==> config.mk <==
export PLATFORM = asap7
export DESIGN_NAME = acq_trigger_ctrl
export DESIGN_NICKNAME = d
export VERILOG_FILES = /design/src/rtl/acq_trigger_ctrl.sv
export SDC_FILE = /design/constraint.sdc
export NUM_CORES = 1
export LEC_CHECK = 0
export ABC_CLOCK_PERIOD_IN_PS = 760
export BUFFER_PORTS_ARGS = -buffer_cell BUFx2_ASAP7_75t_R
export CORE_MARGIN = 1
export CORE_UTILIZATION = 40
export CORNER = TC
export DETAILED_ROUTE_END_ITERATION = 8
export SKIP_LAST_GASP = 1
export SYNTH_ARGS = -nofsm -noshare
export SYNTH_HDL_FRONTEND = slang
export SYNTH_SLANG_ARGS = --single-unit
==> constraint.sdc <==
# times in ps, capacitances in fF
create_clock -name clock -period 760 [get_ports clock]
set_input_delay 38 -clock clock [delete_from_list [all_inputs] [get_ports clock]]
set_output_delay 38 -clock clock [all_outputs]
set_load 1 [all_outputs]
==> src/rtl/acq_trigger_ctrl.sv <==
// Scope acquisition sequencer: hysteresis trigger, pre/post record into a ring buffer.
// Optional `TRIG_COUNT_EN adds a saturating count of real triggers on trig_count.
module acq_trigger_ctrl #(
    parameter int DATA_W       = 12,
    parameter int DEPTH        = 640,
    parameter int ADDR_W       = 10,
    parameter int PRETRIG      = 160,
    parameter int HYST         = 8,
    parameter int AUTO_TIMEOUT = 4096
) (
    input  logic              clock,
    input  logic              reset,
    input  logic              sample_tick,
    input  logic [DATA_W-1:0] sample_data,
    input  logic [DATA_W-1:0] trig_level,
    input  logic              trig_slope,
    input  logic [1:0]        mode,
    input  logic              arm,
    input  logic              hold,
    input  logic              frame_done,
    output logic              wr_en,
    output logic [ADDR_W-1:0] wr_addr,
    output logic [DATA_W-1:0] wr_data,
    output logic [ADDR_W-1:0] trig_addr,
    output logic [2:0]        state,
    output logic              triggered,
    output logic              auto_fired
`ifdef TRIG_COUNT_EN
    ,
    output logic [15:0]       trig_count
`endif
);

    typedef enum logic [2:0] {
        S_IDLE    = 3'd0,
        S_PREFILL = 3'd1,
        S_ARMED   = 3'd2,
        S_POST    = 3'd3,
        S_DISPLAY = 3'd4
    } st_e;

    localparam int CNT_W = $clog2(AUTO_TIMEOUT + 1);
    localparam logic [ADDR_W-1:0] PTR_LAST  = ADDR_W'(DEPTH - 1);
    localparam logic [ADDR_W-1:0] PRE_LAST  = ADDR_W'(PRETRIG - 1);
    localparam logic [ADDR_W-1:0] POST_LAST = ADDR_W'(DEPTH - PRETRIG - 1);
    localparam logic [ADDR_W-1:0] PRE_OFS   = ADDR_W'(PRETRIG);
    localparam logic [ADDR_W-1:0] WRAP_OFS  = ADDR_W'(DEPTH - PRETRIG);
    localparam logic [CNT_W-1:0]  TO_LAST   = CNT_W'(AUTO_TIMEOUT - 1);
    localparam logic [DATA_W-1:0] HYST_D    = DATA_W'(HYST);

    st_e               st_q;
    st_e               st_d;
    logic [ADDR_W-1:0] ptr;
    logic [ADDR_W-1:0] cnt;
    logic [CNT_W-1:0]  auto_cnt;
    logic              hyst_flag;
    logic [1:0]        mode_q;

    logic [DATA_W:0]   hi_sum;
    logic [DATA_W-1:0] hi_thr;
    logic [DATA_W-1:0] lo_thr;
    logic              tick_arm;
    logic              flag_hit;
    logic              level_hit;
    logic              real_trig;
    logic              auto_trig;
    logic              fire;
    logic              do_write;
    logic              leave_wait;
    logic [ADDR_W-1:0] ptr_back;

    // Thresholds saturate at the ends of the sample range
    assign hi_sum = {1'b0, trig_level} + (DATA_W+1)'(HYST);
    assign hi_thr = hi_sum[DATA_W] ? '1 : hi_sum[DATA_W-1:0];
    assign lo_thr = (trig_level >= HYST_D) ? trig_level - HYST_D : '0;

    assign tick_arm  = sample_tick && (st_q == S_ARMED);
    assign flag_hit  = trig_slope ? (sample_data >= hi_thr)
                                  : (sample_data <= lo_thr);
    assign level_hit = trig_slope ? (sample_data <= trig_level)
                                  : (sample_data >= trig_level);
    assign real_trig = tick_arm && hyst_flag && level_hit;
    assign auto_trig = tick_arm && (mode_q == 2'b00) && (auto_cnt == TO_LAST);
    assign fire      = real_trig || auto_trig;
    assign do_write  = sample_tick && ((st_q == S_PREFILL) ||
                                       (st_q == S_ARMED) ||
                                       (st_q == S_POST));
    assign leave_wait = ((st_q == S_IDLE) || (st_q == S_DISPLAY)) &&
                        (st_d == S_PREFILL);
    assign ptr_back = (ptr >= PRE_OFS) ? ptr - PRE_OFS : ptr + WRAP_OFS;

    assign state     = st_q;
    assign triggered = (st_q == S_POST) || (st_q == S_DISPLAY);

    always_ff @(posedge clock or negedge reset) begin
        if (!reset) begin
            st_q <= S_IDLE;
        end else begin
            st_q <= st_d;
        end
    end

    always_comb begin
        st_d = st_q;
        unique case (st_q)
            S_IDLE: begin
                if (mode != 2'b10 || arm) begin
                    st_d = S_PREFILL;
                end
            end
            S_PREFILL: begin
                if (sample_tick && cnt == PRE_LAST) begin
                    st_d = S_ARMED;
                end
            end
            S_ARMED: begin
                if (fire) begin
                    st_d = S_POST;
                end
            end
            S_POST: begin
                if (sample_tick && cnt == POST_LAST) begin
                    st_d = S_DISPLAY;
                end
            end
            S_DISPLAY: begin
                if (frame_done && !hold) begin
                    st_d = (mode == 2'b10) ? S_IDLE : S_PREFILL;
                end
            end
            default: st_d = S_IDLE;
        endcase
    end

    always_ff @(posedge clock or negedge reset) begin
        if (!reset) begin
            wr_en   <= 1'b0;
            wr_addr <= '0;
            wr_data <= '0;
            ptr     <= '0;
        end else begin
            wr_en <= do_write;
            if (do_write) begin
                wr_addr <= ptr;
                wr_data <= sample_data;
                ptr     <= (ptr == PTR_LAST) ? '0 : ptr + 1'b1;
            end
        end
    end

    // cnt tracks writes within PREFILL, then within POST (trigger counts as 1)
    always_ff @(posedge clock or negedge reset) begin
        if (!reset) begin
            cnt       <= '0;
            auto_cnt  <= '0;
            hyst_flag <= 1'b0;
            mode_q    <= 2'b00;
        end else begin
            if (leave_wait) begin
                mode_q <= mode;
            end
            if (sample_tick && st_q == S_PREFILL) begin
                cnt <= (cnt == PRE_LAST) ? '0 : cnt + 1'b1;
            end else if (fire) begin
                cnt <= ADDR_W'(1);
            end else if (sample_tick && st_q == S_POST) begin
                cnt <= (cnt == POST_LAST) ? '0 : cnt + 1'b1;
            end
            if (st_q != S_ARMED || fire) begin
                auto_cnt <= '0;
            end else if (tick_arm && mode_q == 2'b00) begin
                auto_cnt <= auto_cnt + 1'b1;
            end
            if (fire) begin
                hyst_flag <= 1'b0;
            end else if (tick_arm && flag_hit) begin
                hyst_flag <= 1'b1;
            end
        end
    end

    always_ff @(posedge clock or negedge reset) begin
        if (!reset) begin
            trig_addr  <= '0;
            auto_fired <= 1'b0;
        end else if (fire) begin
            trig_addr  <= ptr_back;
            auto_fired <= auto_trig && !real_trig;
        end
    end

`ifdef TRIG_COUNT_EN
    always_ff @(posedge clock or negedge reset) begin
        if (!reset) begin
            trig_count <= '0;
        end else if (real_trig && trig_count != 16'hFFFF) begin
            trig_count <= trig_count + 16'd1;
        end
    end
`endif

endmodule
==> parameters.txt, run 1 <==
Parameter                              Value

Status
  Result of the run    completed

Cells and area
  Area occupied by multi-input gates    approximately 39 um^2
  Utilization after layout    47.0%
  Share of post-route cells with drive strength above 1    about a third
  Commonest non-fill, non-tap cells in the layout    74 x BUFx2_ASAP7_75t_R, 73 x DFFASRHQNx1_ASAP7_75t_R, 73 x TIEHIx1_ASAP7_75t_R
  Filler cell count    1000
  Net total in the final layout    710
  Number of antenna diodes    0
  Flip-flop and latch area    ~28 um^2
  Most common library cell in the layout ignoring fill and taps    BUFx2_ASAP7_75t_R
  Final design area excluding fillers    83.6 um^2
  Synthesis-to-layout area growth    14.7%

Clock network
  Clock tree from TritonCTS    done
  Clock latency at the later pin of the worst-skew pair    64 ps
  H-Tree Depth    3
  Clock tree buffer depth    2
  CTS Buf Count    9
  Clock-pin transition on the worst setup and hold timing paths    24 ps
  Root Buffer    BUFx4_ASAP7_75t_R
  Number of clock sinks    73
  Number of gates resized after CTS    0

Detailed routing
  Remaining DRCs    0
  Routed wire length    between 1000 and 1500 um
  Total number of vias    ~5200
  Remaining antenna violation count after routing    0
  Final routed wire length divided by cell count    1.80 um
  1st-pass router iterations    3
  Starting DRT DRC Count    ~100
  Post-DR vias/cell    ~6.7

Global route
  Largest net degree at the start of global routing    74
  GR M4 Demand/Resource    1.49%
  Vias in the first global route    4890
  First-pass GRT wire length    ~2300 um
  Remaining global-route overflow    0
  M3 usage in global routing    around 14%
  Most congested layer reported by global routing    M2
  M2 usage    between 10% and 20%
  Overall fraction of global-route tracks in use    between 7 and 8%

Flow run
  Max cap viols    0

Worst setup path
  Type of the worst setup path    register to register
  Type of element capturing the critical path    register
  Setup crit start kind    register
  Launch point of the critical path    state[0]$_DFF_PN0_
  R2r worst-path depth    10
  Biggest fanout along the worst timing path    26
  CP arrival    between 500 and 600 ps
  Setup slack of the most critical reg-to-reg path    approximately 250 ps
  Critical Path RT    between 800 and 900 ps
  Worst reg2reg startpoint    state[0]$_DFF_PN0_
  Critical path endpoint    cnt[7]$_DFFE_PN0P_
  Worst reg2reg path endpoint    cnt[7]$_DFFE_PN0P_

Timing
  PnR worst setup slack    about 250 ps
  Clock tree skew after final layout    roughly 4.3 ps
  Highest clock rate    between 1500 and 2000 MHz
  Total negative slack for setup checks    0 ps
  Max_slew headroom    around a quarter
  Min cycle time layout    approximately 500 ps
  Actual slew at the worst max-slew pin    242 ps
  Final setup violation count    0
  Count of final max-slew check failures    0
  RSZ-0062 raised after global routing    no
  Endpoints failing hold    0
  Part of the cycle the worst path needs    between 60% and 70%

Floorplan
  Height of the die    between 15 and 20 um
  Ports    just over 70
  Overall die width    between 15 and 20 um
  Floorplan core area    around 180 um^2
  Die Footprint    roughly 240 um^2
  Std-Cell Rows    49
  Initial Util    about two fifths

Yosys
  Cell Area, Synth    72.9 um^2
  Share of flip-flops with an asynchronous set or reset    100%
  Sequential cell area fraction in the yosys report    between 30% and 40%
  Main flop type after synthesis    DFFASRHQNx1_ASAP7_75t_R
  Distinct cell type count of the synthesized netlist    38
  Yosys Warn Count    1
  Mean instance size in the synthesized netlist    around 0.13 um^2
  Flip-flop and latch count after synthesis    73
  Cells after Synth    553

Place
  Global placer's final weighted congestion    0.563
  Cell Area, Placed    slightly above 80 um^2
  Number of buffers inserted by port buffering    70
  Post-DP HPWL    between 1000 and 1500 um
  Setup WS pre-CTS    254 ps

Power
  Power after layout    approximately 0.00039 W
  Static Leakage    approximately 60 nW
  Peak supply drop    1.21 mV
  Power per Cell Area    4640 nW/um^2

Hold path
  Origin of the worst min-delay path    hold
  Worst min-delay path class    primary input to register
==> final cells by class <==
type	instances	share of cell area (%)
Multi-Input combinational cell	373	46.9
Sequential cell	73	33.1
Timing Repair Buffer	75	6.58
Inverter	72	3.82
Tie cell	73	3.82
Tap cell	98	3.42
Clock buffer	14	2.09
Clock inverter	2	0.244
==> metrics by stage <==
| stage | hold WS [ps] | instances |
|---|---|---|
| after floorplan | 16.8 | 625 |
| after global placement | 58.3 | 761 |
| after detailed placement | 59.0 | 761 |
| after CTS | 8.01 | 780 |
| after global routing | 6.85 | 780 |
| final | 10.3 | 780 |
==> how the worst min path moves through the flow <==
stage,to,slack (ps),cells after the start
global placement,trig_addr[8]$_DFFE_PN0P_,58,1
global route,mode_q[1]$_DFFE_PN0P_,7,3
CTS,state[2]$_DFF_PN0_,8,4
finish,state[2]$_DFF_PN0_,10,4
floorplan,auto_cnt[0]$_DFFE_PN0P_,17,0
detailed placement,trig_addr[8]$_DFFE_PN0P_,59,1
==> critical path, cell delays in order, from the launching register on <==
cell and delay (ps):
DFFASRHQNx1_ASAP7_75t_R 92, INVx4_ASAP7_75t_R 16, OR3x1_ASAP7_75t_R 43, OR3x1_ASAP7_75t_R 45
OR3x1_ASAP7_75t_R 45, OR5x1_ASAP7_75t_R 63, NOR3x1_ASAP7_75t_R 23, AO31x2_ASAP7_75t_R 71
OA211x2_ASAP7_75t_R 48, XNOR2x2_ASAP7_75t_R 23, AND2x2_ASAP7_75t_R 19
==> Yosys cell counts, types with 2 or more instances <==
library cell,n,area share (%)
AND2x2_ASAP7_75t_R,40,4.8
AND3x1_ASAP7_75t_R,28,3.4
AND4x1_ASAP7_75t_R,7,0.98
AND5x1_ASAP7_75t_R,5,0.80
AO21x1_ASAP7_75t_R,50,6.0
AO221x1_ASAP7_75t_R,2,0.40
AO22x1_ASAP7_75t_R,6,1.1
AO32x1_ASAP7_75t_R,4,0.64
AOI21x1_ASAP7_75t_R,6,0.96
AOI22x1_ASAP7_75t_R,2,0.40
BUFx2_ASAP7_75t_R,28,2.8
BUFx3_ASAP7_75t_R,2,0.24
BUFx6f_ASAP7_75t_R,3,0.60
DFFASRHQNx1_ASAP7_75t_R,73,38
INVx1_ASAP7_75t_R,71,4.3
MAJx2_ASAP7_75t_R,5,0.90
NAND2x1_ASAP7_75t_R,37,4.4
NAND3x1_ASAP7_75t_R,4,0.88
NOR2x1_ASAP7_75t_R,16,1.9
NOR3x1_ASAP7_75t_R,3,0.66
OA211x2_ASAP7_75t_R,11,1.8
OA21x2_ASAP7_75t_R,38,5.3
OAI21x1_ASAP7_75t_R,16,2.6
OR2x2_ASAP7_75t_R,8,0.96
OR3x1_ASAP7_75t_R,29,3.5
OR4x1_ASAP7_75t_R,7,0.98
OR5x1_ASAP7_75t_R,6,0.96
XNOR2x2_ASAP7_75t_R,28,6.2
XOR2x2_ASAP7_75t_R,9,2.0
==> state kept, by name (all words and copies together), names as in the netlist <==
register    flops
mode_q          2
wr_data        12
wr_addr        10
auto_cnt       13
ptr            10
wr_en           1
cnt            10
auto_fired      1
trig_addr      10
hyst_flag       1
state           3
==> kinds of logic (layout without fill, tap and decap cells) <==
logic type / Yosys count / count (layout) / share of synthesized area, %
buffers and inverters: 106 / 163 / 8.18
AND/OR/NAND/NOR: 191 / 191 / 24.4
AO/OA/AOI/OAI: 139 / 139 / 20.1
other: 1 / 73 / 0.0600
adder cells (fa/ha/maj): 5 / 5 / 0.900
flip-flops: 73 / 73 / 38.0
XOR/XNOR: 38 / 38 / 8.38
==> what timing repair did <==
item	in CTS	in global routing
hold buffers	3	0
endpoints found under the hold margin	3	0
setup buffers	0	0
==> power by group <==
| group | switching (W) | leakage (nW) | internal [W] |
|---|---|---|---|
| sequential | 0.0000291 | 12.2 | 0.000130 |
| combinational | 0.0000651 | 44.9 | 0.0000778 |
| clock | 0.0000416 | 2.49 | 0.0000438 |
==> per-layer routing <==
| metal | vias to the layer above | routed length (um) |
|---|---|---|
| M1 | 2036 | - |
| M2 | 2889 | 539 |
| M3 | 227 | 698 |
| M4 | 63 | 91 |
| M5 | 0 | 74 |
| M6 | 0 | 0 |
| M7 | - | 0 |
Note: power is estimated with default switching activity, not from simulation.
==> run 2, diff against run 1 <==
--- a/config.mk
+++ b/config.mk
@@ -5,7 +5,7 @@
 export SDC_FILE = /design/constraint.sdc
 export NUM_CORES = 1
 export LEC_CHECK = 0
-export ABC_CLOCK_PERIOD_IN_PS = 760
+export ABC_CLOCK_PERIOD_IN_PS = 530
 export BUFFER_PORTS_ARGS = -buffer_cell BUFx2_ASAP7_75t_R
 export CORE_MARGIN = 1
 export CORE_UTILIZATION = 40
==> constraint.sdc (replaced) <==
# times in ps, capacitances in fF
create_clock -name clock -period 530 [get_ports clock]
set_input_delay 26.5 -clock clock [delete_from_list [all_inputs] [get_ports clock]]
set_output_delay 26.5 -clock clock [all_outputs]
set_load 1 [all_outputs]
==> run 2 against run 1 <==
Net effect:
- global-route usage increased by 0.11 points
- wire length grew 0.93%
- count of clock-buffer cells in the layout is 1 higher
- largest power group unchanged
==> parameters.txt, run 2 (synthesis results as in run 1) <==
Parameter                              Value

Timing
  Highest clock rate    2070 MHz (+6.0%)
  Actual slew at the worst max-slew pin    209 ps (-32.7 ps)
  Part of the cycle the worst path needs    91.0% (+24 points)
  Final setup violation count    0 (unchanged)
  Min cycle time layout    482 ps (-28.9 ps)
  Max_slew headroom    34.6% (+10 points)
  Clock tree skew after final layout    3.84 ps (-0.451 ps)
  Post-Route Hold Slack    9.59 ps (-0.746 ps)
  Count of final max-slew check failures    0 (unchanged)
  RSZ-0062 raised after global routing    no
  Endpoints failing hold    0 (unchanged)
  Total negative slack for setup checks    0 ps (unchanged)

Floorplan
  Die Footprint    240 um^2 (unchanged)
  Initial Util    41.0% (unchanged)
  Ports    71 (unchanged)
  Overall die width    15.5 um (unchanged)
  Std-Cell Rows    49 (unchanged)
  Floorplan core area    178 um^2 (unchanged)
  Height of the die    15.5 um (unchanged)

Global route
  Overall fraction of global-route tracks in use    7.24% (+0.11 points)
  Remaining global-route overflow    0 (unchanged)
  Vias in the first global route    4836 (-1.1%)
  Largest net degree at the start of global routing    46 (-38%)
  First-pass GRT wire length    2300 um (+1.3%)

Place
  Number of buffers inserted by port buffering    70 (unchanged)
  Global placer's final weighted congestion    0.575 (+2.2%)
  Post-DP HPWL    1080 um (+3.0%)
  Cells after DPL    765 (+0.53%)

Power
  Static Leakage    60.4 nW (+1.3%)
  Peak supply drop    1.87 mV (+55%)
  Power per Cell Area    6530 nW/um^2 (+41%)

Cells and area
  Max FFs per register    13 (unchanged)
  Commonest non-fill, non-tap cells in the layout    80 x BUFx2_ASAP7_75t_R, 73 x DFFASRHQNx1_ASAP7_75t_R, 73 x TIEHIx1_ASAP7_75t_R
  Most common library cell in the layout ignoring fill and taps    BUFx2_ASAP7_75t_R
  Net total in the final layout    718 (+1.1%)
  Number of antenna diodes    0 (unchanged)
  Share of post-route cells with drive strength above 1    35.2% (+0.76 points)
  Register ranked first by flip-flop count    auto_cnt
  Utilization after layout    47.3% (+0.27 points)
  Flip-flop and latch area    27.7 um^2 (unchanged)
  Filler cell count    962 (-3.8%)
  Synthesis-to-layout area growth    15.3%
  Area occupied by multi-input gates    39.2 um^2 (unchanged)
  Registers with the most flip-flops    auto_cnt: 13 flops, wr_data: 12 flops
  Count of placed standard cells in the final layout, fillers left out    788 (+1.0%)

Clock network
  Root Buffer    BUFx4_ASAP7_75t_R
  Number of gates resized after CTS    0 (unchanged)
  Number of clock sinks    73 (unchanged)
  CTS Buf Count    9 (unchanged)
  Clock tree from TritonCTS    done
  H-Tree Depth    3 (unchanged)
  Clock tree buffer depth    2 (unchanged)
  Clock-pin transition on the worst setup and hold timing paths    23 ps (-2 ps)
  Clock latency at the later pin of the worst-skew pair    63 ps (about the same)

Detailed routing
  Routed wire length    1420 um (+0.93%)
  Final routed wire length divided by cell count    1.80 um (about the same)
  Remaining antenna violation count after routing    0 (unchanged)
  Post-DR vias/cell    6.73 (+0.67%)
  1st-pass router iterations    4 (+1)
  Starting DRT DRC Count    119 (+21%)
  Remaining DRCs    0 (unchanged)
  Total number of vias    5304 (+1.7%)

Worst setup path
  Peak per-stage delay on the critical path    90 ps (-2 ps)
  Biggest fanout along the worst timing path    18 (-31%)
  CP arrival    528 ps (-31 ps)
  Cell type with the highest occurrence count on the critical path    OR3x1_ASAP7_75t_R
  Setup crit start kind    register
  Critical Path, Cell by Cell    INVx4 > OR3x1 > OR3x1 > OR3x1 > OR5x1 > NOR3x1 > AO31x2 > BUFx3 > OA211x2 > AO21x1
  Type of the worst setup path    register to register
  Critical Path RT    576 ps (-232 ps)
  Type of element capturing the critical path    register
  CP max stage cell    DFFASRHQNx1_ASAP7_75t_R

Hold path
  Worst min-delay path class    primary input to register

Flow run
  Max cap viols    0 (unchanged)

Status
  Result of the run    completed
==> run 2: cell types whose count changed in the layout (fill, tap and decap cells not counted), sizes merged <==
| cell | change |
|---|---|
| INV | -1 |
| BUF | +9 |
==> run 2: metrics by stage <==
| step | area, um^2 | setup WS (ps) | power, W |
|---|---|---|---|
| 6_report | 84.1 | 47.7 | 0.000549 |
| 5_1_grt | 84.1 | 30.2 | 0.000571 |
| 4_1_cts | 84.1 | 48.0 | 0.000553 |
| 3_5_place_dp | 81.8 | 52.0 | 0.000439 |
| 3_3_place_gp | 81.8 | 61.0 | 0.000437 |
| 2_1_floorplan | 76.0 | 87.7 | 0.000398 |
==> run 2: worst paths after layout <==
check                                         start  slack, ps  cells past startpoint                  endpoint
min in group asynchronous                     reset         11                      2    wr_addr[7]$_DFFE_PN0P_
max in group asynchronous                     reset        396                      3   auto_cnt[3]$_DFFE_PN0P_
hold / removal                       sample_data[2]         10                      3    wr_data[2]$_DFFE_PN0P_
hold reg to reg            trig_addr[8]$_DFFE_PN0P_         58                      1  trig_addr[8]$_DFFE_PN0P_
setup reg to reg                 state[0]$_DFF_PN0_         48                     10  trig_addr[9]$_DFFE_PN0P_
setup / recovery                 state[0]$_DFF_PN0_         48                     10  trig_addr[9]$_DFFE_PN0P_
==> run 2: worst max-delay path: cells and delay by family, from the launching register on <==
kind / cells / cell delay [ps]
and+or+nand+nor: 5 / 220
DFF: 1 / 90
AOI/OAI and AO/OA: 3 / 91
buffers and inverters: 2 / 58
==> run 2: where the power goes <==
group	leakage, nW	switching [W]	internal [W]
Clock	2.21	0.0000552	0.0000587
Sequential	12.2	0.0000418	0.000187
Combinational	46.0	0.0000940	0.000112
Total	60.4	0.000191	0.000358
==> run 2: timing repair <==
action / 4_1_cts / 5_1_grt
setup buffers: 0 / 0
endpoints found under the hold margin: 7 / 0
hold buffers: 7 / 0
==> run 2: layer usage <==
metal	track usage [%]	vias up	wire, um
M4	2.05	56	87
M1	-	2052	-
M6	0	0	0
M2	15.9	2965	553
M3	14.6	231	717
M7	0	-	0
M5	2.85	0	59
==> run 2: final cells by class <==
type / count / area share, %
Sequential cell: 73 / 32.9
Timing Repair Buffer: 83 / 7.30
Multi-Input combinational cell: 373 / 46.6
Clock buffer: 15 / 2.05
Tap cell: 98 / 3.40
Tie cell: 73 / 3.80
Clock inverter: 1 / 0.0867
Inverter: 72 / 3.80
==> run 3, diff against run 2 <==
--- a/config.mk
+++ b/config.mk
@@ -11,7 +11,9 @@
 export CORE_UTILIZATION = 40
 export CORNER = TC
 export DETAILED_ROUTE_END_ITERATION = 8
+export RECOVER_POWER = 25
 export SKIP_LAST_GASP = 1
+export SLEW_MARGIN = 20
 export SYNTH_ARGS = -nofsm -noshare
 export SYNTH_HDL_FRONTEND = slang
 export SYNTH_SLANG_ARGS = --single-unit
==> run 3 against run 2 <==
Net effect:
- combinational power is essentially flat
- maximum frequency unchanged
- sequential power is essentially flat
- non-clock buffer count unchanged
==> parameters.txt, run 3 (synthesis results as in run 1) <==
Parameter                              Value

Cells and area
  Number of antenna diodes    0 (unchanged)
  Register ranked first by flip-flop count    auto_cnt
  Net total in the final layout    718 (unchanged)
  Most common library cell in the layout ignoring fill and taps    BUFx2_ASAP7_75t_R
  Utilization after layout    47.2% (about the same)
  Max FFs per register    13 (unchanged)
  Commonest non-fill, non-tap cells in the layout    81 x BUFx2_ASAP7_75t_R, 73 x DFFASRHQNx1_ASAP7_75t_R, 73 x TIEHIx1_ASAP7_75t_R
  Share of post-route cells with drive strength above 1    35.2% (unchanged)
  Synthesis-to-layout area growth    15.3% (about the same)
  Registers with the most flip-flops    auto_cnt: 13 flops, wr_data: 12 flops

Timing
  Total negative slack for setup checks    0 ps (unchanged)
  Count of final max-slew check failures    0 (unchanged)
  Final setup violation count    0 (unchanged)
  Highest clock rate    2070 MHz (unchanged)
  Min cycle time layout    482 ps (unchanged)
  Clock tree skew after final layout    3.84 ps (unchanged)
  Actual slew at the worst max-slew pin    209 ps (-0.496 ps)
  PnR worst setup slack    47.7 ps (unchanged)
  Endpoints failing hold    0 (unchanged)
  Post-Route Hold Slack    9.59 ps (-0.0000100 ps)
  RSZ-0062 raised after global routing    no
  Part of the cycle the worst path needs    91.0% (unchanged)
  Max_slew headroom    34.7% (+0.16 points)

Clock network
  Number of gates resized after CTS    0 (unchanged)
  H-Tree Depth    3 (unchanged)
  Clock tree buffer depth    2 (unchanged)
  Clock latency at the later pin of the worst-skew pair    63 ps (about the same)
  CTS Buf Count    9 (unchanged)
  Number of clock sinks    73 (unchanged)
  Clock tree from TritonCTS    done
  Root Buffer    BUFx4_ASAP7_75t_R
  Clock-pin transition on the worst setup and hold timing paths    23 ps (about the same)

Power
  Sequential share of power    41.7% (about the same)
  Peak supply drop    1.87 mV (unchanged)
  Power after layout    0.000549 W (about the same)
  Switching part of the total power    34.8% (about the same)
  Internal power    0.000358 W (about the same)
  Relative contribution of combinational cells to total power    37.6% (about the same)
  Static Leakage    60.4 nW (about the same)
  Switching power total    0.000191 W (about the same)
  Clk network pwr share    20.7% (about the same)
  Power per Cell Area    6540 nW/um^2 (about the same)

Place
  Global placer's final weighted congestion    0.575 (unchanged)
  Number of buffers inserted by port buffering    70 (unchanged)
  Setup WS pre-CTS    52.0 ps (unchanged)
  Post-DP HPWL    1080 um (unchanged)

Detailed routing
  Remaining DRCs    0 (unchanged)
  Routed wire length    1420 um (unchanged)
  Post-DR vias/cell    6.73 (about the same)
  Starting DRT DRC Count    119 (unchanged)
  Final routed wire length divided by cell count    1.80 um (unchanged)
  1st-pass router iterations    4 (unchanged)
  Remaining antenna violation count after routing    0 (unchanged)
  Total number of vias    5303 (-0.019%)

Flow run
  Max cap viols    0 (unchanged)

Floorplan
  Floorplan core area    178 um^2 (unchanged)
  Std-Cell Rows    49 (unchanged)
  Initial Util    41.0% (unchanged)
  Height of the die    15.5 um (unchanged)
  Die Footprint    240 um^2 (unchanged)
  Overall die width    15.5 um (unchanged)
  Ports    71 (unchanged)

Global route
  Overall fraction of global-route tracks in use    7.24% (unchanged)
  Vias in the first global route    4836 (unchanged)
  First-pass GRT wire length    2300 um (unchanged)
  Largest net degree at the start of global routing    46 (unchanged)
  Remaining global-route overflow    0 (unchanged)

Worst setup path
  Critical Path RT    576 ps (about the same)
  Biggest fanout along the worst timing path    18 (unchanged)
  Type of element capturing the critical path    register
  Type of the worst setup path    register to register
  Setup crit start kind    register
  CP arrival    528 ps (about the same)

Status
  Result of the run    completed

Hold path
  Worst min-delay path class    primary input to register
-- run 3: layout make-up --
type	instances	area (um^2)
Sequential cell	73	27.7
Clock inverter	1	0.0729
Fill cell	963	93.9
Timing Repair Buffer	83	6.12
Clock buffer	15	1.72
Tie cell	73	3.19
Tap cell	98	2.86
Inverter	72	3.19
Multi-Input combinational cell	373	39.2
-- run 3: per-stage QoR --
| stage | cells | cell area (um^2) |
|---|---|---|
| CTS | 788 | 84.1 |
| finish | 788 | 84.0 |
| global placement | 765 | 81.8 |
| global route | 788 | 84.0 |
| floorplan | 625 | 76.0 |
| detailed placement | 765 | 81.8 |
-- run 3: worst max-delay path: stages, from the launching register on --
cell and delay, ps:
DFFASRHQNx1_ASAP7_75t_R 90, INVx4_ASAP7_75t_R 16, OR3x1_ASAP7_75t_R 44, OR3x1_ASAP7_75t_R 45, OR3x1_ASAP7_75t_R 45, OR5x1_ASAP7_75t_R 63
NOR3x1_ASAP7_75t_R 22, AO31x2_ASAP7_75t_R 43, BUFx3_ASAP7_75t_R 42, OA211x2_ASAP7_75t_R 32, AO21x1_ASAP7_75t_R 16
-- run 3: worst paths after layout --
| path | slack, ps | cells after the start | from | endpoint |
|---|---|---|---|---|
| hold reg to reg | 58 | 1 | trig_addr[8]$_DFFE_PN0P_ | trig_addr[8]$_DFFE_PN0P_ |
| setup reg to reg | 48 | 10 | state[0]$_DFF_PN0_ | trig_addr[9]$_DFFE_PN0P_ |
| setup / recovery | 48 | 10 | state[0]$_DFF_PN0_ | trig_addr[9]$_DFFE_PN0P_ |
| max in group asynchronous | 379 | 3 | reset | auto_cnt[3]$_DFFE_PN0P_ |
| min in group asynchronous | 11 | 2 | reset | wr_addr[7]$_DFFE_PN0P_ |
| hold / removal | 10 | 3 | sample_data[2] | wr_data[2]$_DFFE_PN0P_ |
-- run 3: power by group through the flow --
stage	clock [W]	combinational (W)	sequential (W)
after floorplan	0	0.000183	0.000215
after global placement	0	0.000204	0.000233
after detailed placement	0	0.000205	0.000234
after CTS	0.000116	0.000207	0.000229
after global routing	0.000121	0.000217	0.000233
final	0.000114	0.000206	0.000229
-- run 3: routing by layer --
layer | track usage [%] | vias to the layer above | routed length [um]
M1 | - | 2052 | -
M2 | 15.9 | 2965 | 553
M3 | 14.6 | 230 | 717
M4 | 2.05 | 56 | 87
M5 | 2.85 | 0 | 59
M6 | 0 | 0 | 0
M7 | 0 | - | 0
-- run 3: repair_timing --
item,in CTS,in global routing
hold buffers,7,0
setup buffers,0,0
endpoints found under the hold margin,7,0
